Note: the PDK is modified. The flow below ran on ASAP7 with modified .lib files, in which the cells' delays, pin capacitances and power were randomly rescaled. The results are therefore not those of the original ASAP7. The other PDK files (.lef, .gds, wire RC) are unchanged.

### src/rtl/register_transfer_sequencer_pkg.sv
// Shared definitions for the register transfer sequencer: register indices, bus layout, FSM encoding.
// Latency: n/a (definitions only).
// Backpressure: n/a.
package register_transfer_sequencer_pkg;

  localparam int NUM_REGS = 6;

  localparam logic [2:0] REG_A  = 3'd0;
  localparam logic [2:0] REG_B  = 3'd1;
  localparam logic [2:0] REG_C  = 3'd2;
  localparam logic [2:0] REG_P  = 3'd3;
  localparam logic [2:0] REG_S  = 3'd4;
  localparam logic [2:0] REG_ST = 3'd5;

  localparam logic [2:0] SRC_ILLEGAL = 3'd6;
  localparam logic [2:0] SRC_EXT     = 3'd7;

  localparam int LOAD_LSB = 0;
  localparam int OE_LSB   = NUM_REGS;

  localparam logic [1:0] ST_IDLE  = 2'd0;
  localparam logic [1:0] ST_DRIVE = 2'd1;
  localparam logic [1:0] ST_LOAD  = 2'd2;
  localparam logic [1:0] ST_TURN  = 2'd3;

  typedef struct packed {
    logic [2:0]          src;
    logic [NUM_REGS-1:0] dst;
  } xfer_req_t;

  // Output-enable one-hot for a register source; external/illegal codes map to zero.
  function automatic logic [NUM_REGS-1:0] oe_onehot(input logic [2:0] src);
    logic [NUM_REGS-1:0] oh;
    oh = '0;
    for (int i = 0; i < NUM_REGS; i++) begin
      oh[i] = (src == 3'(i));
    end
    return oh;
  endfunction

endpackage

### src/rtl/register_transfer_sequencer_transfer_request_slot.sv
// One-entry holding register queueing a transfer request while another is in flight.
// Latency: push visible as full on the next edge.
// Backpressure: caller must not push while full unless popping in the same cycle.
module transfer_request_slot
  import register_transfer_sequencer_pkg::*;
(
  input  logic      clock_in,
  input  logic      reset_in,
  input  logic      push,
  input  xfer_req_t push_dat,
  input  logic      pop,
  output logic      full,
  output xfer_req_t dat
);

  // A push in the same cycle as a pop refills the entry that was just freed.
  always_ff @(posedge clock_in) begin
    if (reset_in) begin
      full <= 1'b0;
      dat  <= '0;
    end else if (push) begin
      full <= 1'b1;
      dat  <= push_dat;
    end else if (pop) begin
      full <= 1'b0;
    end
  end

endmodule

### src/rtl/register_transfer_sequencer.sv
// Sequences register-to-register transfers on the shared bus: DRIVE -> LOAD -> TURN.
// Latency: accept at edge N gives DRIVE from N+1, LOAD at N+1+SETTLE_CYCLES, TURN one cycle later.
// Backpressure: req_ready drops while the holding slot is full, except in TURN where the slot pops.
module register_transfer_sequencer
  import register_transfer_sequencer_pkg::*;
#(
  parameter int NREG          = NUM_REGS,
  parameter int SETTLE_CYCLES = 1
) (
  input  logic              clock_in,
  input  logic              reset_in,
  input  logic              req_valid,
  output logic              req_ready,
  input  logic [2:0]        req_src,
  input  logic [NREG-1:0]   req_dst,
  output logic [2*NREG-1:0] Register_Control_Bus,
  output logic              ext_drive_en,
  output logic              busy,
  output logic              xfer_done,
  output logic              req_err
);

  localparam logic [3:0] SETTLE_LOAD = 4'(SETTLE_CYCLES - 1);

  logic [1:0]        state, state_nxt;
  logic [3:0]        cnt, cnt_nxt;
  xfer_req_t         work, work_nxt;
  xfer_req_t         in_req, slot_dat;
  logic              slot_full, slot_full_nxt, slot_push, slot_pop;
  logic              accept, legal;
  logic [2*NREG-1:0] bus_nxt;
  logic              ext_nxt;

  assign in_req        = '{src: req_src, dst: req_dst};
  assign accept        = req_valid && req_ready;
  assign legal         = (req_src != SRC_ILLEGAL) && (req_dst != '0);
  assign slot_push     = accept && legal;
  assign slot_full_nxt = slot_push || (slot_full && !slot_pop);

  transfer_request_slot u_slot (
    .clock_in (clock_in),
    .reset_in (reset_in),
    .push     (slot_push),
    .push_dat (in_req),
    .pop      (slot_pop),
    .full     (slot_full),
    .dat      (slot_dat)
  );

  always_comb begin
    state_nxt = state;
    cnt_nxt   = cnt;
    work_nxt  = work;
    slot_pop  = 1'b0;
    case (state)
      ST_IDLE, ST_TURN: begin
        if (slot_full) begin
          state_nxt = ST_DRIVE;
          work_nxt  = slot_dat;
          cnt_nxt   = SETTLE_LOAD;
          slot_pop  = 1'b1;
        end else begin
          state_nxt = ST_IDLE;
        end
      end
      ST_DRIVE: begin
        if (cnt == 4'd0) state_nxt = ST_LOAD;
        else             cnt_nxt   = cnt - 4'd1;
      end
      ST_LOAD:  state_nxt = ST_TURN;
      default:  state_nxt = ST_IDLE;
    endcase
  end

  // Outputs are encoded from the next state so the registered bus lines up with the FSM.
  always_comb begin
    bus_nxt = '0;
    ext_nxt = 1'b0;
    if (state_nxt == ST_DRIVE || state_nxt == ST_LOAD) begin
      if (work_nxt.src == SRC_EXT) ext_nxt = 1'b1;
      else                         bus_nxt[OE_LSB +: NREG] = oe_onehot(work_nxt.src);
      if (state_nxt == ST_LOAD)    bus_nxt[LOAD_LSB +: NREG] = work_nxt.dst;
    end
  end

  always_ff @(posedge clock_in) begin
    if (reset_in) begin
      state                <= ST_IDLE;
      cnt                  <= '0;
      work                 <= '0;
      Register_Control_Bus <= '0;
      ext_drive_en         <= 1'b0;
      busy                 <= 1'b0;
      xfer_done            <= 1'b0;
      req_err              <= 1'b0;
      req_ready            <= 1'b1;
    end else begin
      state                <= state_nxt;
      cnt                  <= cnt_nxt;
      work                 <= work_nxt;
      Register_Control_Bus <= bus_nxt;
      ext_drive_en         <= ext_nxt;
      busy                 <= (state_nxt != ST_IDLE) || slot_full_nxt;
      xfer_done            <= (state_nxt == ST_TURN);
      req_err              <= accept && !legal;
      // TURN always pops a full slot, so a new request can land in it that same cycle.
      req_ready            <= !slot_full_nxt || (state_nxt == ST_TURN);
    end
  end

endmodule

### config.mk
export PLATFORM = asap7
export DESIGN_NAME = register_transfer_sequencer
export DESIGN_NICKNAME = d
export VERILOG_FILES = /design/src/rtl/register_transfer_sequencer_pkg.sv /design/src/rtl/register_transfer_sequencer_transfer_request_slot.sv /design/src/rtl/register_transfer_sequencer.sv
export SDC_FILE = /design/constraint.sdc
export NUM_CORES = 1
export LEC_CHECK = 0
export BUFFER_PORTS_ARGS = -buffer_cell BUFx2_ASAP7_75t_R
export CORE_MARGIN = 1.5
export CORE_UTILIZATION = 50
export CORNER = WC
export CTS_BUF_LIST = BUFx16f_ASAP7_75t_R
export DETAILED_ROUTE_END_ITERATION = 10
export GPL_TIMING_DRIVEN = 0
export PLACE_DENSITY_LB_ADDON = 0.08
export RECOVER_POWER = 25
export SLEW_MARGIN = 30
export SYNTH_ARGS = -nofsm -noshare
export SYNTH_HDL_FRONTEND = slang
export SYNTH_SLANG_ARGS = --single-unit
export WC_NLDM_LIB_FILES = /design/modified/asap7sc7p5t_AO_RVT_SS_nldm_211120.lib /design/modified/asap7sc7p5t_INVBUF_RVT_SS_nldm_220122.lib /design/modified/asap7sc7p5t_OA_RVT_SS_nldm_211120.lib /design/modified/asap7sc7p5t_SIMPLE_RVT_SS_nldm_211120.lib /design/modified/asap7sc7p5t_SEQ_RVT_SS_nldm_220123.lib
### constraint.sdc
# times in ps, capacitances in fF
create_clock -name clock_in -period 690 [get_ports clock_in]
set_input_delay 103.5 -clock clock_in [delete_from_list [all_inputs] [get_ports clock_in]]
set_output_delay 103.5 -clock clock_in [all_outputs]
set_load 0.5 [all_outputs]
### asap7_excerpts/config.mk
# From asap7/config.mk (excerpt)
# A value set with ?= is a default, which the design's own settings replace.
export DONT_USE_CELLS          = *x1p*_ASAP7* *xp*_ASAP7*
export DONT_USE_CELLS          += SDF* ICG*
export PLACE_DENSITY ?= 0.60
export MIN_ROUTING_LAYER       ?= M2
export MIN_CLK_ROUTING_LAYER   ?= M4
export MAX_ROUTING_LAYER       ?= M7
### asap7_excerpts/tech.lef
# From asap7/lef/asap7_tech_1x_201209.lef (excerpt)
LAYER M1
  TYPE ROUTING ;
  DIRECTION VERTICAL ;
  PITCH 0.036 ;
  WIDTH 0.018 ;
END M1
LAYER M2
  TYPE ROUTING ;
  DIRECTION HORIZONTAL ;
  WIDTH 0.018 ;
  PITCH 0.045 0.036 ;
END M2
LAYER M3
  TYPE ROUTING ;
  DIRECTION VERTICAL ;
  PITCH 0.036 ;
  WIDTH 0.018 ;
END M3
LAYER M4
  TYPE ROUTING ;
  DIRECTION HORIZONTAL ;
  PITCH 0.048 ;
  WIDTH 0.024 ;
END M4
LAYER M5
  TYPE ROUTING ;
  DIRECTION VERTICAL ;
  PITCH 0.048 ;
  WIDTH 0.024 ;
END M5
LAYER M6
  TYPE ROUTING ;
  DIRECTION HORIZONTAL ;
  PITCH 0.064 ;
  WIDTH 0.032 ;
END M6
LAYER M7
  TYPE ROUTING ;
  DIRECTION VERTICAL ;
  PITCH 0.064 ;
  WIDTH 0.032 ;
  TYPE ROUTING ;
  DIRECTION VERTICAL ;
END M7
# From asap7/lef/asap7sc7p5t_28_R_1x_220121a.lef (excerpt)
SITE asap7sc7p5t
  CLASS CORE ;
  SIZE 0.054 BY 0.270 ;
END asap7sc7p5t
### asap7_excerpts/setRC.tcl
# From asap7/setRC.tcl (excerpt)
# Resistance in kohm and capacitance in fF, per um of wire. Final timing uses extracted values instead.
set_layer_rc -layer M2 -resistance 4.62311E-02 -capacitance 1.84542E-01
set_layer_rc -layer M3 -resistance 3.63251E-02 -capacitance 1.53955E-01
set_layer_rc -layer M4 -resistance 2.03083E-02 -capacitance 1.89434E-01
set_layer_rc -layer M5 -resistance 1.93005E-02 -capacitance 1.71593E-01
set_layer_rc -layer M6 -resistance 1.18619E-02 -capacitance 1.76146E-01
set_layer_rc -layer M7 -resistance 1.25311E-02 -capacitance 1.47030E-01
set_wire_rc -signal -resistance 3.23151E-02 -capacitance 1.73323E-01
set_wire_rc -clock -resistance 5.13971E-02 -capacitance 1.44549E-01
### asap7_excerpts/modified/cells.lib
/* modified .lib: these are not the original PDK's values */
/* An excerpt, not the whole library; the values are the modified ones that the flow read. Cells:
   for some kinds of gate, the type with the most instances after synthesis of the first run. It
   also covers part of the worst setup path after synthesis of the first run. Some of that path's
   arcs have their delay table, with only the index points near the path's slews and loads. Of an
   arc's conditions, only those that set its delay on the path are kept. Further tables are
   examples, with their first few index points only. Units and nominal conditions, the same in each
   file, are given once. Other cells, attributes and tables are omitted. */
/* /design/modified/asap7sc7p5t_AO_RVT_SS_nldm_211120.lib (modified) */
library (asap7sc7p5t_AO_RVT_SS_nldm_211120) {
  delay_model : table_lookup;
  capacitive_load_unit (1,ff);
  leakage_power_unit : "1pW";
  time_unit : "1ps";
  voltage_unit : "1V";
  input_threshold_pct_fall : 50;
  input_threshold_pct_rise : 50;
  nom_voltage : 0.63;
  output_threshold_pct_fall : 50;
  output_threshold_pct_rise : 50;
  slew_lower_threshold_pct_fall : 10;
  slew_lower_threshold_pct_rise : 10;
  slew_upper_threshold_pct_fall : 90;
  slew_upper_threshold_pct_rise : 90;
  lu_table_template (delay_template_7x7_x1) {
    variable_1 : input_net_transition;
    variable_2 : total_output_net_capacitance;
  }
  power_lut_template (power_template_7x7_x1) {
    variable_1 : input_transition_time;
    variable_2 : total_output_net_capacitance;
  }
  cell (AOI211x1_ASAP7_75t_R) {
    area : 0.17496;
    leakage_power () {
      value : 2608.4;
    }
    pin (Y) {
      direction : output;
      function : "(!A1 * !B * !C) + (!A2 * !B * !C)";
      max_capacitance : 46.08;
      timing () {
        related_pin : "A1";
        timing_sense : negative_unate;
        timing_type : combinational;
        cell_rise (delay_template_7x7_x1) {
          index_1 ("5, 10");
          index_2 ("0.72, 1.44");
          values ( \
            "10.6056, 14.3085", \
            "11.3572, 15.0631" \
          );
        }
      }
      internal_power () {
        related_pin : "C";
        when : "(!A1 * !A2 * !B)";
        rise_power (power_template_7x7_x1) {
          index_1 ("5, 10");
          index_2 ("0.72, 1.44, 2.88");
          values ( \
            "0.106668, 0.10781, 0.108646", \
            "0.104447, 0.105722, 0.107234" \
          );
        }
      }
    }
    pin (A1) {
      direction : input;
      capacitance : 0.70748;
    }
    pin (A2) {
      direction : input;
      capacitance : 0.783862;
    }
    pin (B) {
      direction : input;
      capacitance : 0.762708;
    }
    pin (C) {
      direction : input;
      capacitance : 0.8411;
    }
  }
}
/* /design/modified/asap7sc7p5t_INVBUF_RVT_SS_nldm_220122.lib (modified) */
library (asap7sc7p5t_INVBUF_RVT_SS_nldm_211120) {
  lu_table_template (delay_template_7x7_x1) {
    variable_1 : input_net_transition;
    variable_2 : total_output_net_capacitance;
  }
  cell (BUFx2_ASAP7_75t_R) {
    area : 0.0729;
    pin (Y) {
      direction : output;
      function : "A";
      max_capacitance : 92.16;
      timing () {
        related_pin : "A";
        timing_sense : positive_unate;
        timing_type : combinational;
        cell_rise (delay_template_7x7_x1) {
          index_1 ("40, 80");
          index_2 ("5.76, 11.52");
          values ( \
            "43.9232, 59.7385", \
            "52.8205, 68.7473" \
          );
        }
      }
    }
    pin (A) {
      direction : input;
      capacitance : 0.653385;
    }
  }
  cell (BUFx6f_ASAP7_75t_R) {
    area : 0.1458;
    leakage_power () {
      value : 7128.71;
    }
    pin (Y) {
      direction : output;
      function : "A";
      max_capacitance : 184.32;
      timing () {
        related_pin : "A";
        timing_sense : positive_unate;
        timing_type : combinational;
        cell_rise (delay_template_7x7_x1) {
          index_1 ("10, 20, 40, 80");
          index_2 ("2.88, 5.76");
          values ( \
            "19.0701, 22.3445", \
            "22.1768, 25.3695", \
            "27.7774, 30.9499", \
            "35.6687, 39.0065" \
          );
        }
      }
    }
    pin (A) {
      direction : input;
      capacitance : 1.44382;
    }
  }
  cell (INVx1_ASAP7_75t_R) {
    area : 0.04374;
    leakage_power () {
      value : 1103.17;
    }
    pin (Y) {
      direction : output;
      function : "!A";
      max_capacitance : 46.08;
      timing () {
        related_pin : "A";
        timing_sense : negative_unate;
        timing_type : combinational;
        cell_rise (delay_template_7x7_x1) {
          index_1 ("5, 10, 20");
          index_2 ("0.72, 1.44");
          values ( \
            "7.94882, 11.6986", \
            "9.3644, 13.1401", \
            "12.168, 16.023" \
          );
        }
      }
    }
    pin (A) {
      direction : input;
      capacitance : 0.555615;
    }
  }
}
/* /design/modified/asap7sc7p5t_OA_RVT_SS_nldm_211120.lib (modified) */
library (asap7sc7p5t_OA_RVT_SS_nldm_211120) {
  lu_table_template (delay_template_7x7_x1) {
    variable_1 : input_net_transition;
    variable_2 : total_output_net_capacitance;
  }
  power_lut_template (power_template_7x7_x1) {
    variable_1 : input_transition_time;
    variable_2 : total_output_net_capacitance;
  }
  cell (OA211x2_ASAP7_75t_R) {
    area : 0.11664;
    leakage_power () {
      value : 3052.82;
    }
    pin (Y) {
      direction : output;
      function : "(A1 * B * C) + (A2 * B * C)";
      max_capacitance : 92.16;
      timing () {
        related_pin : "B";
        timing_sense : positive_unate;
        timing_type : combinational;
        when : "(A1 * !A2 * C)";
        cell_rise (delay_template_7x7_x1) {
          index_1 ("5, 10, 20");
          index_2 ("1.44, 2.88, 5.76");
          values ( \
            "36.9176, 43.088, 53.4854", \
            "38.246, 44.4423, 54.8298", \
            "40.7564, 46.9464, 57.3294" \
          );
        }
      }
      internal_power () {
        related_pin : "C";
        when : "(!A1 * A2 * B)";
        rise_power (power_template_7x7_x1) {
          index_1 ("5, 10");
          index_2 ("1.44, 2.88, 5.76");
          values ( \
            "0.164393, 0.168701, 0.174826", \
            "0.16362, 0.16794, 0.174122" \
          );
        }
      }
    }
    pin (A1) {
      direction : input;
      capacitance : 0.457043;
    }
    pin (A2) {
      direction : input;
      capacitance : 0.486217;
    }
    pin (B) {
      direction : input;
      capacitance : 0.368591;
    }
    pin (C) {
      direction : input;
      capacitance : 0.378908;
    }
  }
  cell (OAI22x1_ASAP7_75t_R) {
    area : 0.1458;
    pin (Y) {
      direction : output;
      function : "(!A1 * !A2) + (!B1 * !B2)";
      max_capacitance : 46.08;
      timing () {
        related_pin : "A2";
        timing_sense : negative_unate;
        timing_type : combinational;
        when : "(!A1 * B1 * !B2)";
        cell_rise (delay_template_7x7_x1) {
          index_1 ("10, 20");
          index_2 ("1.44, 2.88");
          values ( \
            "20.6838, 29.7559", \
            "23.3656, 32.5217" \
          );
        }
      }
    }
    pin (A1) {
      direction : input;
      capacitance : 0.996237;
    }
    pin (A2) {
      direction : input;
      capacitance : 1.13604;
    }
    pin (B1) {
      direction : input;
      capacitance : 0.909176;
    }
    pin (B2) {
      direction : input;
      capacitance : 1.04885;
    }
  }
}
/* /design/modified/asap7sc7p5t_SIMPLE_RVT_SS_nldm_211120.lib (modified) */
library (asap7sc7p5t_SIMPLE_RVT_SS_nldm_211120) {
  lu_table_template (delay_template_7x7_x1) {
    variable_1 : input_net_transition;
    variable_2 : total_output_net_capacitance;
  }
  cell (AND2x2_ASAP7_75t_R) {
    area : 0.08748;
    leakage_power () {
      value : 4110.4;
    }
    pin (Y) {
      direction : output;
      function : "(A * B)";
      max_capacitance : 92.16;
      timing () {
        related_pin : "A";
        timing_sense : positive_unate;
        timing_type : combinational;
        cell_rise (delay_template_7x7_x1) {
          index_1 ("5, 10, 20");
          index_2 ("1.44, 2.88");
          values ( \
            "19.8321, 23.8087", \
            "20.8315, 24.8061", \
            "22.6675, 26.6297" \
          );
        }
      }
    }
    pin (A) {
      direction : input;
      capacitance : 0.50567;
    }
    pin (B) {
      direction : input;
      capacitance : 0.554138;
    }
  }
  cell (MAJx2_ASAP7_75t_R) {
    area : 0.13122;
    leakage_power () {
      value : 5354.39;
    }
    pin (Y) {
      direction : output;
      function : "(A * B) + (A * C) + (B * C)";
      max_capacitance : 92.16;
      timing () {
        related_pin : "A";
        timing_sense : positive_unate;
        timing_type : combinational;
        cell_rise (delay_template_7x7_x1) {
          index_1 ("5, 10, 20");
          index_2 ("1.44, 2.88, 5.76");
          values ( \
            "19.9773, 23.6877, 30.113", \
            "20.9383, 24.6384, 31.0715", \
            "22.9525, 26.6444, 33.0653" \
          );
        }
      }
    }
    pin (A) {
      direction : input;
      capacitance : 0.528086;
    }
    pin (B) {
      direction : input;
      capacitance : 0.993918;
    }
    pin (C) {
      direction : input;
      capacitance : 0.83849;
    }
  }
  cell (NAND2x1_ASAP7_75t_R) {
    area : 0.08748;
    leakage_power () {
      value : 1172.88;
    }
    pin (Y) {
      direction : output;
      function : "(!A) + (!B)";
      max_capacitance : 46.08;
      timing () {
        related_pin : "A";
        timing_sense : negative_unate;
        timing_type : combinational;
        cell_rise (delay_template_7x7_x1) {
          index_1 ("5, 10");
          index_2 ("0.72, 1.44");
          values ( \
            "11.926, 15.7076", \
            "13.236, 17.05" \
          );
        }
      }
    }
    pin (A) {
      direction : input;
      capacitance : 1.16537;
    }
    pin (B) {
      direction : input;
      capacitance : 1.1648;
    }
  }
  cell (NOR2x1_ASAP7_75t_R) {
    area : 0.08748;
    leakage_power () {
      value : 1934.12;
    }
    pin (Y) {
      direction : output;
      function : "(!A * !B)";
      max_capacitance : 46.08;
      timing () {
        related_pin : "A";
        timing_sense : negative_unate;
        timing_type : combinational;
        cell_rise (delay_template_7x7_x1) {
          index_1 ("5, 10");
          index_2 ("0.72, 1.44");
          values ( \
            "13.5264, 18.037", \
            "15.1095, 19.6536" \
          );
        }
      }
    }
    pin (A) {
      direction : input;
      capacitance : 0.883793;
    }
    pin (B) {
      direction : input;
      capacitance : 0.898315;
    }
  }
  cell (OR3x1_ASAP7_75t_R) {
    area : 0.08748;
    leakage_power () {
      value : 2175.15;
    }
    pin (Y) {
      direction : output;
      function : "(A) + (B) + (C)";
      max_capacitance : 46.08;
      timing () {
        related_pin : "C";
        timing_sense : positive_unate;
        timing_type : combinational;
        cell_rise (delay_template_7x7_x1) {
          index_1 ("20, 40, 80");
          index_2 ("0.72, 1.44");
          values ( \
            "13.9544, 16.6259", \
            "17.2761, 19.9636", \
            "21.8286, 24.5405" \
          );
        }
      }
    }
    pin (A) {
      direction : input;
      capacitance : 0.659015;
    }
    pin (B) {
      direction : input;
      capacitance : 0.613084;
    }
    pin (C) {
      direction : input;
      capacitance : 0.613709;
    }
  }
  cell (OR4x1_ASAP7_75t_R) {
    area : 0.10206;
    pin (Y) {
      direction : output;
      function : "(A) + (B) + (C) + (D)";
      max_capacitance : 46.08;
      timing () {
        related_pin : "D";
        timing_sense : positive_unate;
        timing_type : combinational;
        cell_fall (delay_template_7x7_x1) {
          index_1 ("5, 10");
          index_2 ("0.72, 1.44, 2.88");
          values ( \
            "30.7163, 34.1163, 39.5883", \
            "31.2715, 34.6787, 40.1317" \
          );
        }
      }
    }
    pin (A) {
      direction : input;
      capacitance : 0.664786;
    }
    pin (B) {
      direction : input;
      capacitance : 0.611856;
    }
    pin (C) {
      direction : input;
      capacitance : 0.607024;
    }
    pin (D) {
      direction : input;
      capacitance : 0.629935;
    }
  }
  cell (XOR2x2_ASAP7_75t_R) {
    area : 0.16038;
    leakage_power () {
      value : 4147.33;
    }
    pin (Y) {
      direction : output;
      function : "(A * !B) + (!A * B)";
      max_capacitance : 92.16;
      timing () {
        related_pin : "A";
        timing_sense : positive_unate;
        timing_type : combinational;
        when : "!B";
        cell_rise (delay_template_7x7_x1) {
          index_1 ("5, 10, 20");
          index_2 ("1.44, 2.88, 5.76");
          values ( \
            "23.9735, 28.4046, 36.0394", \
            "25.0306, 29.4522, 37.0816", \
            "26.8516, 31.2731, 38.8902" \
          );
        }
      }
    }
    pin (A) {
      direction : input;
      capacitance : 0.804892;
    }
    pin (B) {
      direction : input;
      capacitance : 0.856098;
    }
  }
}
/* /design/modified/asap7sc7p5t_SEQ_RVT_SS_nldm_220123.lib (modified) */
library (asap7sc7p5t_SEQ_RVT_SS_nldm_220123) {
  lu_table_template (delay_template_7x7) {
    variable_1 : input_net_transition;
    variable_2 : total_output_net_capacitance;
  }
  power_lut_template (passive_power_template_7x1) {
    variable_1 : input_transition_time;
  }
  cell (DFFHQNx1_ASAP7_75t_R) {
    area : 0.2916;
    leakage_power () {
      value : 6265;
    }
    pin (QN) {
      direction : output;
      function : "IQN";
      max_capacitance : 46.08;
      timing () {
        related_pin : "CLK";
        timing_sense : non_unate;
        timing_type : rising_edge;
        cell_rise (delay_template_7x7) {
          index_1 ("5, 10, 20");
          index_2 ("0.72, 1.44, 2.88");
          values ( \
            "50.2923, 55.8703, 65.0042", \
            "51.6114, 57.1856, 66.3238", \
            "54.2979, 59.8686, 69.0033" \
          );
        }
      }
    }
    pin (CLK) {
      direction : input;
      capacitance : 0.611894;
      internal_power () {
        when : "(!D * !QN)";
        fall_power (passive_power_template_7x1) {
          index_1 ("5, 10");
          values ( \
            "0.311398, 0.309947" \
          );
        }
      }
    }
    pin (D) {
      direction : input;
      capacitance : 0.718875;
    }
    ff (IQN,IQNN) {
      clocked_on : "CLK";
      next_state : "!D";
    }
  }
}
# results with the modified .lib
Word level (Yosys, flattened, before mapping)
Cells that the tools add are included.
{"block": "word_totals", "ff_bits": 42, "in_bits": 12, "output_inout_bits": 17, "word_cells": 69}
{"block": "classes", "n_addsub": 1, "n_eq_ne": 15, "mux": 13, "bitwise": 2, "reduce_logical": 24}
{"cell": "2-to-1 mux 9 bit", "n": 2}
{"cell": "== test 3 bit, second input constant", "n": 3}
{"cell": "== test 2 bit, second input constant", "n": 4}
{"cell": "2-to-1 mux 4 bit", "n": 2}
{"cell": "one-hot mux 4 bit (2 select lines)", "n": 1}
{"cell": "== test 3 x 2 -> 1 bit, second input constant", "n": 2}
{"cell": "2-to-1 mux 1 bit", "n": 6}
{"cell": "one-hot mux 2 bit (3 select lines)", "n": 1}
{"cell": "nonzero test 2 bit", "n": 3}
{"cell": "nonzero test 6 bit", "n": 1}
{"cell": "OR reduction 3 bit", "n": 2}
{"cell": "logical AND 1 bit", "n": 5}
{"cell": "== test 2 x 1 -> 1 bit, second input constant", "n": 2}
{"cell": "zero test 4 bit", "n": 1}
{"cell": "logical OR 1 bit", "n": 4}
{"cell": "OR reduction 2 bit", "n": 2}
{"cell": "subtractor 4 x 1 -> 4 bit, second input constant", "n": 1}
{"cell": "== test 3 x 1 -> 1 bit, second input constant", "n": 1}
{"cell": "zero test 1 bit", "n": 3}
{"cell": "zero test 3 bit", "n": 1}
{"cell": "!= test 3 bit, second input constant", "n": 1}
{"cell": "AND reduction 3 bit", "n": 1}
{"cell": "zero test 2 bit", "n": 1}
{"cell": "2-to-1 mux 2 bit", "n": 1}
{"cell": "3 further kinds", "n": 4}

Logic depth before layout (Yosys ltp)
Gate-level depths: netlist of the first run.
{"block": "logic_depth", "depth_word": 8, "depth_mapped": 6}

By module
Synthesis of the first run repeated with hierarchy kept, for this count alone.
{"block": "hier_totals", "cells_unflattened": 226, "hier_area_um2": 28.154}
{"mod": "register_transfer_sequencer", "n_inst": 1, "cells_per_inst": 175, "area_each_um2": 21.812}
{"mod": "transfer_request_slot", "n_inst": 1, "cells_per_inst": 51, "area_each_um2": 6.342}

Worst setup path after synthesis of the first run
No wires, ideal clock.
{"block": "synth_timing", "path_type": "input to register", "from": "input req_dst[0]", "to": "register u_slot.dat[0] (netlist bit)", "setup_ps": 19.4, "arrival_ps": 281.6, "setup_slack_ps": 389.0, "cell_stages": 6, "n_path_buf": 2, "path_cell_list": "OR4x1 -> OAI22x1 -> BUFx2 -> OR3x1 -> OA211x2 -> BUFx6f"}
{"block": "synth_between", "elab_chain_len": 3}
{"item": "start: declaration", "line_no": "register_transfer_sequencer.sv:15", "source": "input logic [NREG-1:0] req_dst,"}
{"item": "nonzero test 6 bit", "line_no": "register_transfer_sequencer.sv:36", "source": "assign legal = (req_src != SRC_ILLEGAL) && (req_dst != '0);"}
{"item": "logical AND 1 bit", "line_no": "register_transfer_sequencer.sv:36"}
{"item": "logical AND 1 bit", "line_no": "register_transfer_sequencer.sv:37", "source": "assign slot_push = accept && legal;"}
{"item": "end signal: assignment", "line_no": "register_transfer_sequencer_transfer_request_slot.sv:23", "source": "dat <= push_dat;"}
{"item": "end: declaration", "line_no": "register_transfer_sequencer_transfer_request_slot.sv:13", "source": "output xfer_req_t dat"}
Several ways; a longest one is shown, not always the timed one.
A chain may end at the register's enable or synchronous reset.

Worst setup path after layout of the first run
{"block": "layout_timing", "from": "input req_dst[0]", "to": "register u_slot.dat[7] (netlist bit)"}
{"block": "layout_between", "elab_chain_len": 3}
{"item": "nonzero test 6 bit", "line_no": "register_transfer_sequencer.sv:36"}
{"item": "logical AND 1 bit", "line_no": "register_transfer_sequencer.sv:36"}
{"item": "logical AND 1 bit", "line_no": "register_transfer_sequencer.sv:37"}
No other way between the ends.

Use of the excerpt's cells after synthesis of the first run
{"cell_type": "DFFHQNx1", "n": 42, "area_um2": 12.247}
{"cell_type": "INVx1", "n": 36, "area_um2": 1.575}
{"cell_type": "OA211x2", "n": 17, "area_um2": 1.983}
{"cell_type": "AND2x2", "n": 15, "area_um2": 1.312}
{"cell_type": "OR3x1", "n": 13, "area_um2": 1.137}
{"cell_type": "AOI211x1", "n": 10, "area_um2": 1.750}
{"cell_type": "BUFx6f", "n": 9, "area_um2": 1.312}
{"cell_type": "NOR2x1", "n": 9, "area_um2": 0.787}
{"cell_type": "BUFx2", "n": 8, "area_um2": 0.583}
{"cell_type": "NAND2x1", "n": 5, "area_um2": 0.437}
{"cell_type": "OR4x1", "n": 3, "area_um2": 0.306}
{"cell_type": "XOR2x2", "n": 2, "area_um2": 0.321}
{"cell_type": "OAI22x1", "n": 1, "area_um2": 0.146}
{"cell_type": "MAJx2", "n": 1, "area_um2": 0.131}
{"cell_type": "other types (12)", "n": 40, "area_um2": 4.024}
{"cell_type": "total", "n": 211, "area_um2": 28.052}

Slew, load and delay along the worst setup path after synthesis of the first run
No wires, ideal clock.
{"block": "synth_path_start", "path_type": "input to register", "input_arrival_ps": 103.5}
{"cell_type": "OR4x1", "pins": "D -> Y", "edges": "fall -> fall", "input_slew_ps": 0.0, "fanout": 1, "output_load_fF": 1.13, "arc_delay_ps": 32.1}
{"cell_type": "OAI22x1", "pins": "A2 -> Y", "edges": "fall -> rise", "input_slew_ps": 14.5, "fanout": 3, "output_load_fF": 2.15, "arc_delay_ps": 26.4}
{"cell_type": "BUFx2", "pins": "A -> Y", "edges": "rise -> rise", "input_slew_ps": 46.1, "fanout": 10, "output_load_fF": 5.98, "arc_delay_ps": 45.9}
{"cell_type": "OR3x1", "pins": "C -> Y", "edges": "rise -> rise", "input_slew_ps": 41.0, "fanout": 1, "output_load_fF": 0.37, "arc_delay_ps": 16.1}
{"cell_type": "OA211x2", "pins": "B -> Y", "edges": "rise -> rise", "input_slew_ps": 6.3, "fanout": 1, "output_load_fF": 1.44, "arc_delay_ps": 37.3}
{"cell_type": "BUFx6f", "pins": "A -> Y", "edges": "rise -> rise", "input_slew_ps": 21.8, "fanout": 1, "output_load_fF": 0.72, "arc_delay_ps": 20.3}
{"block": "synth_path_end", "arrival_ps": 281.6, "required_time_ps": 670.6, "setup_slack_ps": 389.0}

# results with the modified .lib
==> impl_table.tex, run 1 <==
\begin{tabular}{lr}
\hline
Metric & Value \\
\hline
\multicolumn{2}{l}{\textbf{Global routing}} \\
Gr ovfl total & 0 \\
Number of global-route vias before repair & 1694 \\
First-pass GRT wire length & 746 µm \\
Overall Global Routing Usage & 0.05107 \\
Largest net degree at the start of global routing & 13 \\
\multicolumn{2}{l}{\textbf{Synthesis}} \\
Portion of the post-synthesis area used by sequential elements & 0.4366 \\
Post-Synthesis Cell Area & 28.05 µm² \\
Most area-consuming cells after synthesis & DFFHQNx1\_ASAP7\_75t\_R 44\%, OA211x2\_ASAP7\_75t\_R 7.1\%, AOI211x1\_ASAP7\_75t\_R 6.2\% \\
Post-synthesis sequential element count & 42 \\
Cell count after synthesis & 211 \\
Post-synth ARST share & 0 \\
Total number of yosys warnings & 1 \\
Yosys cell types & 26 \\
Library cell with the largest summed area after synthesis & DFFHQNx1\_ASAP7\_75t\_R \\
Syn Nets & 223 \\
Flip-flop cell with the highest count after synthesis & DFFHQNx1\_ASAP7\_75t\_R \\
Syn Area/Cell & 0.1329 µm² \\
Top cell type's share of synthesized area & 0.4366 \\
\multicolumn{2}{l}{\textbf{Pwr}} \\
Worst IR drop on VDD & 1.840 mV \\
Lkg Pwr & 695.4 nW \\
Total power of the final layout & 189.6 µW \\
Power per cell area & 5666 nW/µm² \\
\multicolumn{2}{l}{\textbf{Floorplanning}} \\
Die height & 10.49 µm \\
Top-level port count & 29 \\
Placement row count & 27 \\
Placeable core region & 54.33 µm² \\
Die Outline Area & 110.0 µm² \\
Die Width & 10.49 µm \\
Initial Util & 0.5164 \\
\multicolumn{2}{l}{\textbf{Clocking}} \\
Clock-pin transition on the worst setup and hold timing paths & 14 ps \\
Number of H-tree levels & 2 \\
Setup Buffers After CTS & 0 \\
Root buffer cell & BUFx16f\_ASAP7\_75t\_R \\
Clock latency on the worst-skew pair & 50 ps \\
Sinks on Clock Net & 42 \\
TritonCTS buffer count & 5 \\
Max Root-Sink Buffers & 2 \\
TritonCTS clock tree & built \\
Number of instances resized during post-cts repair & 0 \\
Hold-fix buffer count after cts & 0 \\
\multicolumn{2}{l}{\textbf{Hold path}} \\
Number of cells on the worst hold path & 1 \\
Destination of the worst hold path & work[5]\$\_SDFF\_PP0\_ \\
Hold wc startpoint & u\_slot.dat[5]\$\_SDFFE\_PP0P\_ \\
Hold Path Class & flop to flop \\
\multicolumn{2}{l}{\textbf{Place}} \\
Port Buffer Count & 28 \\
Standard cell area after detailed placement & 31.67 µm² \\
Setup Slack @ Placement & 353.3 ps \\
\# placed instances & 293 \\
Routability-driven placement congestion ratio & 0.5074 \\
Final HPWL from detailed placement & 331.4 µm \\
\multicolumn{2}{l}{\textbf{Run}} \\
Max-capacitance violation count & 0 \\
\multicolumn{2}{l}{\textbf{Cells and area}} \\
Final instance count without filler cells & 301 \\
Ratio of cells with drive above 1 in the final layout & 0.4251 \\
Area growth syn-to-layout & 19.28\% \\
Final core area utilization & 0.6159 \\
Leading cell type in the layout, fill and taps excluded & DFFHQNx1\_ASAP7\_75t\_R \\
Post-layout net count & 258 \\
Ant. Diodes & 0 \\
Post-layout instance area & 33.46 µm² \\
Commonest cells after routing, fill and taps aside & 42 x DFFHQNx1\_ASAP7\_75t\_R, 37 x INVx1\_ASAP7\_75t\_R, 36 x BUFx2\_ASAP7\_75t\_R \\
\multicolumn{2}{l}{\textbf{Timing}} \\
Setup repair after global routing missed its margin & false \\
Number of pins with negative max-slew slack in the final report & 0 \\
PnR worst setup slack & 403.7 ps \\
Measured slew at the worst slew-check pin & 99.83 ps \\
Maximum clock rate & 3493 MHz \\
Shortest period the worst path allows & 286.3 ps \\
Hold WS & 59.39 ps \\
Final number of setup-violating endpoints & 0 \\
Relative max-transition margin & 0.6880 \\
Setup skew after layout & 3.833 ps \\
Post-route fraction of the period consumed by the critical path & 0.4149 \\
Setup TNS after final layout & 0 ps \\
Final hold violation count & 0 \\
\multicolumn{2}{l}{\textbf{Detailed routing}} \\
Routed vias/inst & 5.767 \\
Count of TritonRoute iterations in the first routing pass & 2 \\
Count of nets left with antenna violations after detail routing & 0 \\
Detailed router's first-iteration violation count & 34 \\
Overall routed net length & 435 µm \\
Residual DRC & 0 \\
Via Count & 1736 \\
Routed wire length per instance & 1.445 µm \\
\multicolumn{2}{l}{\textbf{Critical path}} \\
Crit Reg-Reg Endpoint & work[6]\$\_SDFF\_PP0\_ \\
Startpoint type of the worst setup path & input pin \\
Crit path max fanout & 10 \\
Worst setup path startpoint & req\_dst[0] \\
Kind of critical path & input pin to flop \\
Critical path capture point type & flop \\
Critical path data arrival time & 329 ps \\
Required time of the critical path & 732 ps \\
Number of cells on the worst reg-to-reg path & 5 \\
Origin of the critical flop-to-flop path & state[1]\$\_SDFF\_PP0\_ \\
Register-to-register setup slack & 421 ps \\
\multicolumn{2}{l}{\textbf{Outcome}} \\
Status & complete, no violations \\
\hline
\end{tabular}
area by class of cell:
cell class                 count  area [µm²]
sequential                    42       12.25
clock inverter                 3      0.1895
timing repair buffer          28       2.041
inverter                      37       1.633
fill                         300       20.86
clock buffer                   5       1.604
tap                           54       1.575
buffer                        22       2.333
multi-input combinational    110       11.84
sequential cells by signal, indices dropped and copies added, names as in the netlist:
signal	cells
Register_Control_Bus	12
busy	1
cnt	4
ext_drive_en	1
req_err	1
req_ready	1
state	2
u_slot.dat	9
u_slot.full	1
work	9
xfer_done	1
worst max-delay path by stage:
stage               slack [ps]                          to
finish                     404  u_slot.dat[7]$_SDFFE_PP0P_
global route               395  u_slot.dat[7]$_SDFFE_PP0P_
global placement           355  u_slot.dat[7]$_SDFFE_PP0P_
detailed placement         353  u_slot.dat[6]$_SDFFE_PP0P_
CTS                        406  u_slot.dat[7]$_SDFFE_PP0P_
floorplan                  389  u_slot.dat[0]$_SDFFE_PP0P_
routing by layer:
metal  GRT usage  wire [µm]  part of all wire
M2        0.1093        190              0.44
M3       0.09675        195              0.45
M4       0.03103         43             0.099
M5       0.01246          6             0.014
M6             0          0                 0
M7             0          0                 0
cell families after synthesis:
family,share of synthesized area
AOI/OAI and AO/OA,0.2053
xor gates and xnor gates,0.01715
adders and majority gates,0.004678
buffers and inverters,0.1414
DFF,0.4366
and+or+nand+nor,0.1949
cells in the mapped netlist, types with 5 or more instances:
library cell and number:
AND2x2_ASAP7_75t_R 15, AND3x1_ASAP7_75t_R 6, AOI211x1_ASAP7_75t_R 10, BUFx2_ASAP7_75t_R 8
BUFx3_ASAP7_75t_R 5, BUFx6f_ASAP7_75t_R 9, DFFHQNx1_ASAP7_75t_R 42, INVx1_ASAP7_75t_R 36
NAND2x1_ASAP7_75t_R 5, NOR2x1_ASAP7_75t_R 9, OA211x2_ASAP7_75t_R 17, OA21x2_ASAP7_75t_R 5
OAI21x1_ASAP7_75t_R 6, OR2x2_ASAP7_75t_R 6, OR3x1_ASAP7_75t_R 13
power breakdown:
part | internal [mW] | total, mW | switching, mW
Combinational | 0.0341 | 0.0727 | 0.0382
Sequential | 0.0529 | 0.0605 | 0.00738
Clock | 0.0289 | 0.0564 | 0.0274
critical path, cell delays in order:
cell and delay, ps:
BUFx2_ASAP7_75t_R 22, OR4x1_ASAP7_75t_R 35, OAI22x1_ASAP7_75t_R 30, NOR2x1_ASAP7_75t_R 32
BUFx6f_ASAP7_75t_R 32, OA211x2_ASAP7_75t_R 50, BUFx6f_ASAP7_75t_R 23
Power figures use the tool's default switching activity.
==> run 2, diff against run 1 <==
- ABC_AREA: default -> 1
- clock period: 690 -> 300 ps (I/O delays scaled with it)
# results with the modified .lib
==> run 2 against run 1 <==
Final area rose by 3.0%. Core utilization increased by 1.4 points. Cell count grew 3.7%.
==> impl_table.tex, run 2 <==
\begin{tabular}{lr}
\hline
Metric & Value \\
\hline
\multicolumn{2}{l}{\textbf{Critical path}} \\
CP Depth & 5 (-2) \\
Kind of critical path & flop to flop \\
Buffers and inverters on the worst path & 1 (-2) \\
Largest delay contributor family on the critical path & simple AND/OR/NAND/NOR gates \\
Worst path max stage delay & 87 ps (+38 ps) \\
Critical-path cell with the highest stage delay & DFFHQNx1\_ASAP7\_75t\_R \\
Number of cells on the worst reg-to-reg path & 5 (unchanged) \\
Critical path capture point type & flop \\
Ordered list of cells on the worst path & INVx1, AND3x1, NAND2x1, OR2x2, AOI21x1 \\
Critical path data arrival time & 278 ps (-51 ps) \\
Required time of the critical path & 335 ps (-397 ps) \\
Crit path max fanout & 8 (-2) \\
Startpoint type of the worst setup path & flop \\
\multicolumn{2}{l}{\textbf{Pwr}} \\
Pint & 232.0 µW (+100\%) \\
Total power of the final layout & 423.9 µW (+120\%) \\
Worst IR drop on VDD & 3.446 mV (+87\%) \\
Power per cell area & 12300 nW/µm² (+120\%) \\
Fraction of power spent switching nets & 0.4512 (+0.06608) \\
Clk pwr share & 0.338 (+0.041) \\
Sequential group share of total power & 0.320 (about the same) \\
Net switching power figure & 191.3 µW (+160\%) \\
Fraction of power consumed by combinational cells & 0.342 (-0.041) \\
Lkg Pwr & 662.5 nW (-4.7\%) \\
\multicolumn{2}{l}{\textbf{Timing}} \\
Post-route fraction of the period consumed by the critical path & 0.8085 \\
Measured slew at the worst slew-check pin & 91.51 ps (-8.321 ps) \\
Final number of setup-violating endpoints & 0 (unchanged) \\
Maximum clock rate & 4123 MHz \\
Shortest period the worst path allows & 242.5 ps \\
Setup TNS after final layout & 0 ps (unchanged) \\
Number of pins with negative max-slew slack in the final report & 0 (unchanged) \\
Setup skew after layout & 3.498 ps (-0.3347 ps) \\
Setup repair after global routing missed its margin & false \\
Final hold violation count & 0 (unchanged) \\
Relative max-transition margin & 0.7140 (+0.02600) \\
\multicolumn{2}{l}{\textbf{Run}} \\
Max-capacitance violation count & 0 (unchanged) \\
\multicolumn{2}{l}{\textbf{Synthesis}} \\
Flip-flop cell with the highest count after synthesis & DFFHQNx1\_ASAP7\_75t\_R \\
Cell count after synthesis & 222 (+5.2\%) \\
Library cell with the largest summed area after synthesis & DFFHQNx1\_ASAP7\_75t\_R \\
Most area-consuming cells after synthesis & DFFHQNx1\_ASAP7\_75t\_R 43\%, AOI21x1\_ASAP7\_75t\_R 14\%, INVx1\_ASAP7\_75t\_R 9.4\% \\
Post-Synthesis Cell Area & 28.49 µm² (+1.6\%) \\
Yosys cell types & 21 (-19\%) \\
Post-synth ARST share & 0 (unchanged) \\
Syn Area/Cell & 0.1283 µm² (-3.5\%) \\
Synth cell count leaders & 61 x INVx1\_ASAP7\_75t\_R, 42 x DFFHQNx1\_ASAP7\_75t\_R, 34 x AOI21x1\_ASAP7\_75t\_R \\
Syn Nets & 234 (+4.9\%) \\
Post-synthesis sequential element count & 42 (unchanged) \\
Portion of the post-synthesis area used by sequential elements & 0.4299 (-0.006703) \\
Top cell type's share of synthesized area & 0.4299 (-0.006703) \\
Most frequent cell after synthesis & INVx1\_ASAP7\_75t\_R \\
Total number of yosys warnings & 1 (unchanged) \\
\multicolumn{2}{l}{\textbf{Cells and area}} \\
Post-layout instance area & 34.47 µm² (+3.0\%) \\
Commonest cells after routing, fill and taps aside & 61 x INVx1\_ASAP7\_75t\_R, 42 x DFFHQNx1\_ASAP7\_75t\_R, 34 x AOI21x1\_ASAP7\_75t\_R \\
Post-layout net count & 269 (+4.3\%) \\
Area growth syn-to-layout & 20.98\% \\
Ratio of cells with drive above 1 in the final layout & 0.2442 (-0.1809) \\
Top flop regs & Register\_Control\_Bus x12, u\_slot.dat x9, work x9 \\
Final core area utilization & 0.6299 (+0.01395) \\
Leading cell type in the layout, fill and taps excluded & INVx1\_ASAP7\_75t\_R \\
Ant. Diodes & 0 (unchanged) \\
Flip-flop count of the largest register after layout & 12 (unchanged) \\
Top register by number of flip-flops & Register\_Control\_Bus \\
Fillers & 304 (+1.3\%) \\
\multicolumn{2}{l}{\textbf{Detailed routing}} \\
Routed length on M2 & 185 µm (-2.6\%) \\
Highest metal used & M5 \\
Count of TritonRoute iterations in the first routing pass & 2 (unchanged) \\
Routed vias/inst & 5.417 (-6.1\%) \\
Routed wire length per instance & 1.333 µm (-7.7\%) \\
Count of nets left with antenna violations after detail routing & 0 (unchanged) \\
Via Count & 1690 (-2.6\%) \\
Routed wire length on M4 & 34 µm (-21\%) \\
Detailed router's first-iteration violation count & 27 (-21\%) \\
Residual DRC & 0 (unchanged) \\
Overall routed net length & 416 µm (-4.4\%) \\
Routed length on M3 & 184 µm (-5.6\%) \\
\multicolumn{2}{l}{\textbf{Floorplanning}} \\
Die Width & 10.55 µm (+0.55\%) \\
Top-level port count & 29 (unchanged) \\
Placeable core region & 54.72 µm² (+0.72\%) \\
Die Outline Area & 111.3 µm² (+1.1\%) \\
Initial Util & 0.5206 (+0.004268) \\
Placement row count & 27 (unchanged) \\
Die height & 10.55 µm (+0.55\%) \\
\multicolumn{2}{l}{\textbf{Clocking}} \\
Number of H-tree levels & 2 (unchanged) \\
Clock-pin transition on the worst setup and hold timing paths & 17 ps (+2 ps) \\
Root buffer cell & BUFx16f\_ASAP7\_75t\_R \\
Max Root-Sink Buffers & 2 (unchanged) \\
Hold-fix buffer count after cts & 0 (unchanged) \\
TritonCTS buffer count & 5 (unchanged) \\
Number of instances resized during post-cts repair & 0 (unchanged) \\
Sinks on Clock Net & 42 (unchanged) \\
Setup Buffers After CTS & 0 (unchanged) \\
Clock latency on the worst-skew pair & 50 ps (about the same) \\
TritonCTS clock tree & built \\
\multicolumn{2}{l}{\textbf{Global routing}} \\
Gr ovfl total & 0 (unchanged) \\
Number of global-route vias before repair & 1647 (-2.8\%) \\
Overall Global Routing Usage & 0.04994 (-0.001131) \\
First-pass GRT wire length & 718 µm (-3.8\%) \\
Largest net degree at the start of global routing & 16 (+3) \\
\multicolumn{2}{l}{\textbf{Hold path}} \\
Hold Path Class & input pin to flop \\
Number of cells on the worst hold path & 3 (+2) \\
\multicolumn{2}{l}{\textbf{Outcome}} \\
Status & complete, no violations \\
\multicolumn{2}{l}{\textbf{Place}} \\
Final HPWL from detailed placement & 329.6 µm (-0.54\%) \\
Standard cell area after detailed placement & 32.11 µm² (+1.4\%) \\
Port Buffer Count & 28 (unchanged) \\
Routability-driven placement congestion ratio & 0.5137 (+1.2\%) \\
\hline
\end{tabular}
[run 2: cell count changes in the layout (fill, tap and decap cells not counted), sizes merged, moves of 4 or more]
cell	before	now
OA211	17	0
OAI21	6	0
INV	40	64
BUF	55	38
OA21	5	0
AND2	15	10
AOI22	0	4
AOI211	10	14
AOI21	1	34
[run 2: final cells by class]
type / count / area (µm²) / area share
plain buffers: 5 / 0.3937 / 0.01142
clock buffers: 5 / 1.604 / 0.04653
clock inverters: 3 / 0.7582 / 0.02200
inverters: 63 / 2.785 / 0.08080
multi-input cells: 112 / 13.06 / 0.3790
flip-flops and latches: 42 / 12.25 / 0.3553
well taps: 54 / 1.575 / 0.04569
repair buffers: 28 / 2.041 / 0.05922
[run 2: metrics by stage]
stage | hold WS (ps) | std cells | setup WS (ps)
finish | 21.15 | 312 | 57.45
floorplan | 50.15 | 222 | 74.99
CTS | 21.56 | 312 | 56.83
global placement | 52.75 | 304 | 55.66
global route | 22.10 | 312 | 46.48
detailed placement | 52.07 | 304 | 54.78
[run 2: path summary, 6_finish.rpt]
check	from	to	slack (ps)
max	state[0]$_SDFF_PP0_	Register_Control_Bus[0]$_SDFF_PP0_	57
min reg2reg	work[1]$_SDFF_PP0_	work[1]$_SDFF_PP0_	53
max reg2reg	state[0]$_SDFF_PP0_	Register_Control_Bus[0]$_SDFF_PP0_	57
min	req_dst[3]	u_slot.dat[3]$_SDFFE_PP0P_	21
[run 2: worst register-to-register path, stage delays in order, from the launching register on]
cell                  delay (ps)
DFFHQNx1_ASAP7_75t_R          87
INVx1_ASAP7_75t_R             31
AND3x1_ASAP7_75t_R            41
NAND2x1_ASAP7_75t_R           28
OR2x2_ASAP7_75t_R             30
AOI21x1_ASAP7_75t_R           11
[run 2: cell families (layout without fill, tap and decap cells)]
group,count (synthesis),after routing,share of synthesized area
compound gates,60,60,0.2897
xor+xnor,2,2,0.01177
fa+ha+maj,1,1,0.004606
buf+inv,68,104,0.1116
flops,42,42,0.4299
simple gates,49,49,0.1525
[run 2: per-layer routing]
metal  vias to the layer above  track usage
M4                          13      0.02141
M2                         850       0.1140
M6                           0            0
M7                           -            0
M1                         771            -
M3                          56      0.09278
M5                           0      0.01538
[run 2: power by group through the flow]
stage                     clock (mW)  combinational, mW  sequential, mW
after CTS                      0.144              0.147           0.136
after detailed placement           0              0.146           0.138
final                          0.143              0.145           0.136
after floorplan                    0              0.126           0.136
after global routing           0.149              0.156           0.137
after global placement             0              0.145           0.138
==> run 3, diff against run 2 <==
- clock period: 300 -> 243 ps (I/O delays scaled with it)
# results with the modified .lib
==> run 3 against run 2 <==
Worst setup slack worse by 46 ps. Clock skew is 0.37 ps higher. Largest cell class unchanged. Total power is 24% higher.
==> impl_table.tex, run 3 (synthesis gave the netlist of run 2 again) <==
\begin{tabular}{lr}
\hline
Metric & Value \\
\hline
\multicolumn{2}{l}{\textbf{Detailed routing}} \\
Count of nets left with antenna violations after detail routing & 0 (unchanged) \\
Routed wire length per instance & 1.331 µm (-0.16\%) \\
Count of TritonRoute iterations in the first routing pass & 2 (unchanged) \\
Overall routed net length & 418 µm (+0.48\%) \\
Via Count & 1727 (+2.2\%) \\
Routed vias/inst & 5.500 (+1.5\%) \\
Residual DRC & 0 (unchanged) \\
Detailed router's first-iteration violation count & 39 (+44\%) \\
\multicolumn{2}{l}{\textbf{Timing}} \\
Maximum clock rate & 4312 MHz (+4.6\%) \\
Setup repair after global routing missed its margin & false \\
Relative max-transition margin & 0.7192 (+0.005163) \\
Setup skew after layout & 3.868 ps (+0.3699 ps) \\
Post-route fraction of the period consumed by the critical path & 0.9543 (+0.1459) \\
Final hold violation count & 0 (unchanged) \\
Final number of setup-violating endpoints & 0 (unchanged) \\
Number of pins with negative max-slew slack in the final report & 0 (unchanged) \\
Measured slew at the worst slew-check pin & 89.85 ps (-1.652 ps) \\
Shortest period the worst path allows & 231.9 ps (-10.64 ps) \\
PnR worst setup slack & 11.09 ps (-46.36 ps) \\
\multicolumn{2}{l}{\textbf{Place}} \\
Setup Slack @ Placement & -2.219 ps (-57.00 ps) \\
Final HPWL from detailed placement & 329.6 µm (unchanged) \\
Port Buffer Count & 28 (unchanged) \\
Standard cell area after detailed placement & 32.11 µm² (unchanged) \\
Routability-driven placement congestion ratio & 0.5137 (unchanged) \\
\multicolumn{2}{l}{\textbf{Clocking}} \\
Max Root-Sink Buffers & 2 (unchanged) \\
TritonCTS clock tree & built \\
Root buffer cell & BUFx16f\_ASAP7\_75t\_R \\
TritonCTS buffer count & 5 (unchanged) \\
Clock latency on the worst-skew pair & 51 ps (about the same) \\
Clock-pin transition on the worst setup and hold timing paths & 17 ps (about the same) \\
Number of H-tree levels & 2 (unchanged) \\
Sinks on Clock Net & 42 (unchanged) \\
\multicolumn{2}{l}{\textbf{Outcome}} \\
Status & complete, no violations \\
\multicolumn{2}{l}{\textbf{Cells and area}} \\
Commonest cells after routing, fill and taps aside & 61 x INVx1\_ASAP7\_75t\_R, 41 x DFFHQNx1\_ASAP7\_75t\_R, 34 x AOI21x1\_ASAP7\_75t\_R \\
Ratio of cells with drive above 1 in the final layout & 0.2538 (+0.009660) \\
Top flop regs & Register\_Control\_Bus x12, u\_slot.dat x9, work x9 \\
Ant. Diodes & 0 (unchanged) \\
Sequential cell area & 12.26 µm² (+0.12\%) \\
Area growth syn-to-layout & 21.55\% \\
Fillers & 305 (+0.33\%) \\
Top register by number of flip-flops & Register\_Control\_Bus \\
Leading cell type in the layout, fill and taps excluded & INVx1\_ASAP7\_75t\_R \\
Post-layout instance area & 34.63 µm² (+0.47\%) \\
Post-layout net count & 271 (+0.74\%) \\
Multi-input logic area & 13.06 µm² (unchanged) \\
Flip-flop count of the largest register after layout & 12 (unchanged) \\
\multicolumn{2}{l}{\textbf{Pwr}} \\
Lkg Pwr & 666.4 nW (+0.59\%) \\
Worst IR drop on VDD & 4.255 mV (+23\%) \\
Power per cell area & 15210 nW/µm² (+24\%) \\
\multicolumn{2}{l}{\textbf{Global routing}} \\
Number of global-route vias before repair & 1647 (unchanged) \\
Overall Global Routing Usage & 0.04994 (unchanged) \\
Gr ovfl total & 0 (unchanged) \\
Largest net degree at the start of global routing & 16 (unchanged) \\
First-pass GRT wire length & 718 µm (unchanged) \\
\multicolumn{2}{l}{\textbf{Critical path}} \\
Kind of critical path & flop to flop \\
Startpoint type of the worst setup path & flop \\
Origin of the critical flop-to-flop path & state[0]\$\_SDFF\_PP0\_ \\
Critical-path cell with the highest stage delay & DFFHQNx2\_ASAP7\_75t\_R \\
Worst setup path startpoint & state[0]\$\_SDFF\_PP0\_ \\
Critical path capture point type & flop \\
Crit path max fanout & 6 (-2) \\
Critical path data arrival time & 268 ps (-10 ps) \\
Worst path max stage delay & 83 ps (-5 ps) \\
Required time of the critical path & 279 ps (-57 ps) \\
Ordered list of cells on the worst path & INVx1, AND3x1, NAND2x1, OR2x2, AOI21x1 \\
\multicolumn{2}{l}{\textbf{Floorplanning}} \\
Initial Util & 0.5206 (unchanged) \\
Placeable core region & 54.72 µm² (unchanged) \\
Top-level port count & 29 (unchanged) \\
Die Width & 10.55 µm (unchanged) \\
Placement row count & 27 (unchanged) \\
Die height & 10.55 µm (unchanged) \\
Die Outline Area & 111.3 µm² (unchanged) \\
\multicolumn{2}{l}{\textbf{Run}} \\
Max-capacitance violation count & 0 (unchanged) \\
\multicolumn{2}{l}{\textbf{Hold path}} \\
Hold wc startpoint & req\_dst[3] \\
Hold Path Class & input pin to flop \\
\hline
\end{tabular}
## run 3: metrics by stage
| step | std cells | power [mW] | hold slack, ps | utilization | TNS (ps) |
|---|---|---|---|---|---|
| finish | 314 | 0.5267 | 11.95 | 0.6328 | 0 |
| global route | 314 | 0.5489 | 13.55 | 0.6328 | 0 |
| CTS | 312 | 0.5267 | 13.01 | 0.6302 | 0 |
| detailed placement | 304 | 0.3506 | 52.07 | 0.5867 | -8.596 |
| global placement | 304 | 0.3493 | 52.75 | 0.5867 | -2.465 |
| floorplan | 222 | 0.3227 | 42.40 | - | 0 |
## run 3: repair_timing
item / in CTS / in global routing
hold buffers: 0 / 0
pin swaps: 0 / 0
setup buffers: 0 / 2
endpoints found under the setup margin: 3 / 7
resized for setup: 1 / 0
## run 3: final cells by class
| class | count | share of cell area |
|---|---|---|
| multi-input combinational | 112 | 0.3773 |
| clock inverter | 3 | 0.02189 |
| timing repair buffer | 30 | 0.06316 |
| inverter | 63 | 0.08042 |
| tap | 54 | 0.04547 |
| clock buffer | 5 | 0.04632 |
| sequential | 42 | 0.3541 |
| buffer | 5 | 0.01137 |
## run 3: critical path: cells and delay by family, from the launching register on
family	cells	cell delay, ps
and+or+nand+nor	3	97
buffers and inverters	1	25
DFF	1	83
AOI/OAI and AO/OA	1	11
## run 3: report_power, final
group	total, mW	leakage, nW	internal (mW)	switching, mW
Sequential	0.167	223	0.144	0.0226
Clock	0.177	55.2	0.0873	0.0898
Combinational	0.183	388	0.0575	0.125
Total	0.527	666	0.289	0.237
## run 3: layer usage
metal  routed length (µm)  global-route usage  vias to the layer above
M1                      -                   -                      775
M2                    184              0.1140                      879
M3                    186             0.09278                       60
M4                     35             0.02141                       13
M5                     12             0.01538                        0
M6                      0                   0                        0
M7                      0                   0                        -
## run 3: final timing paths
| check | to | slack, ps | cells past startpoint |
|---|---|---|---|
| worst max-delay path | Register_Control_Bus[0]$_SDFF_PP0_ | 11 | 5 |
| worst min-delay path | u_slot.dat[3]$_SDFFE_PP0P_ | 12 | 3 |
| worst max register to register | Register_Control_Bus[0]$_SDFF_PP0_ | 11 | 5 |
| worst min register to register | cnt[3]$_SDFFE_PP0P_ | 52 | 1 |
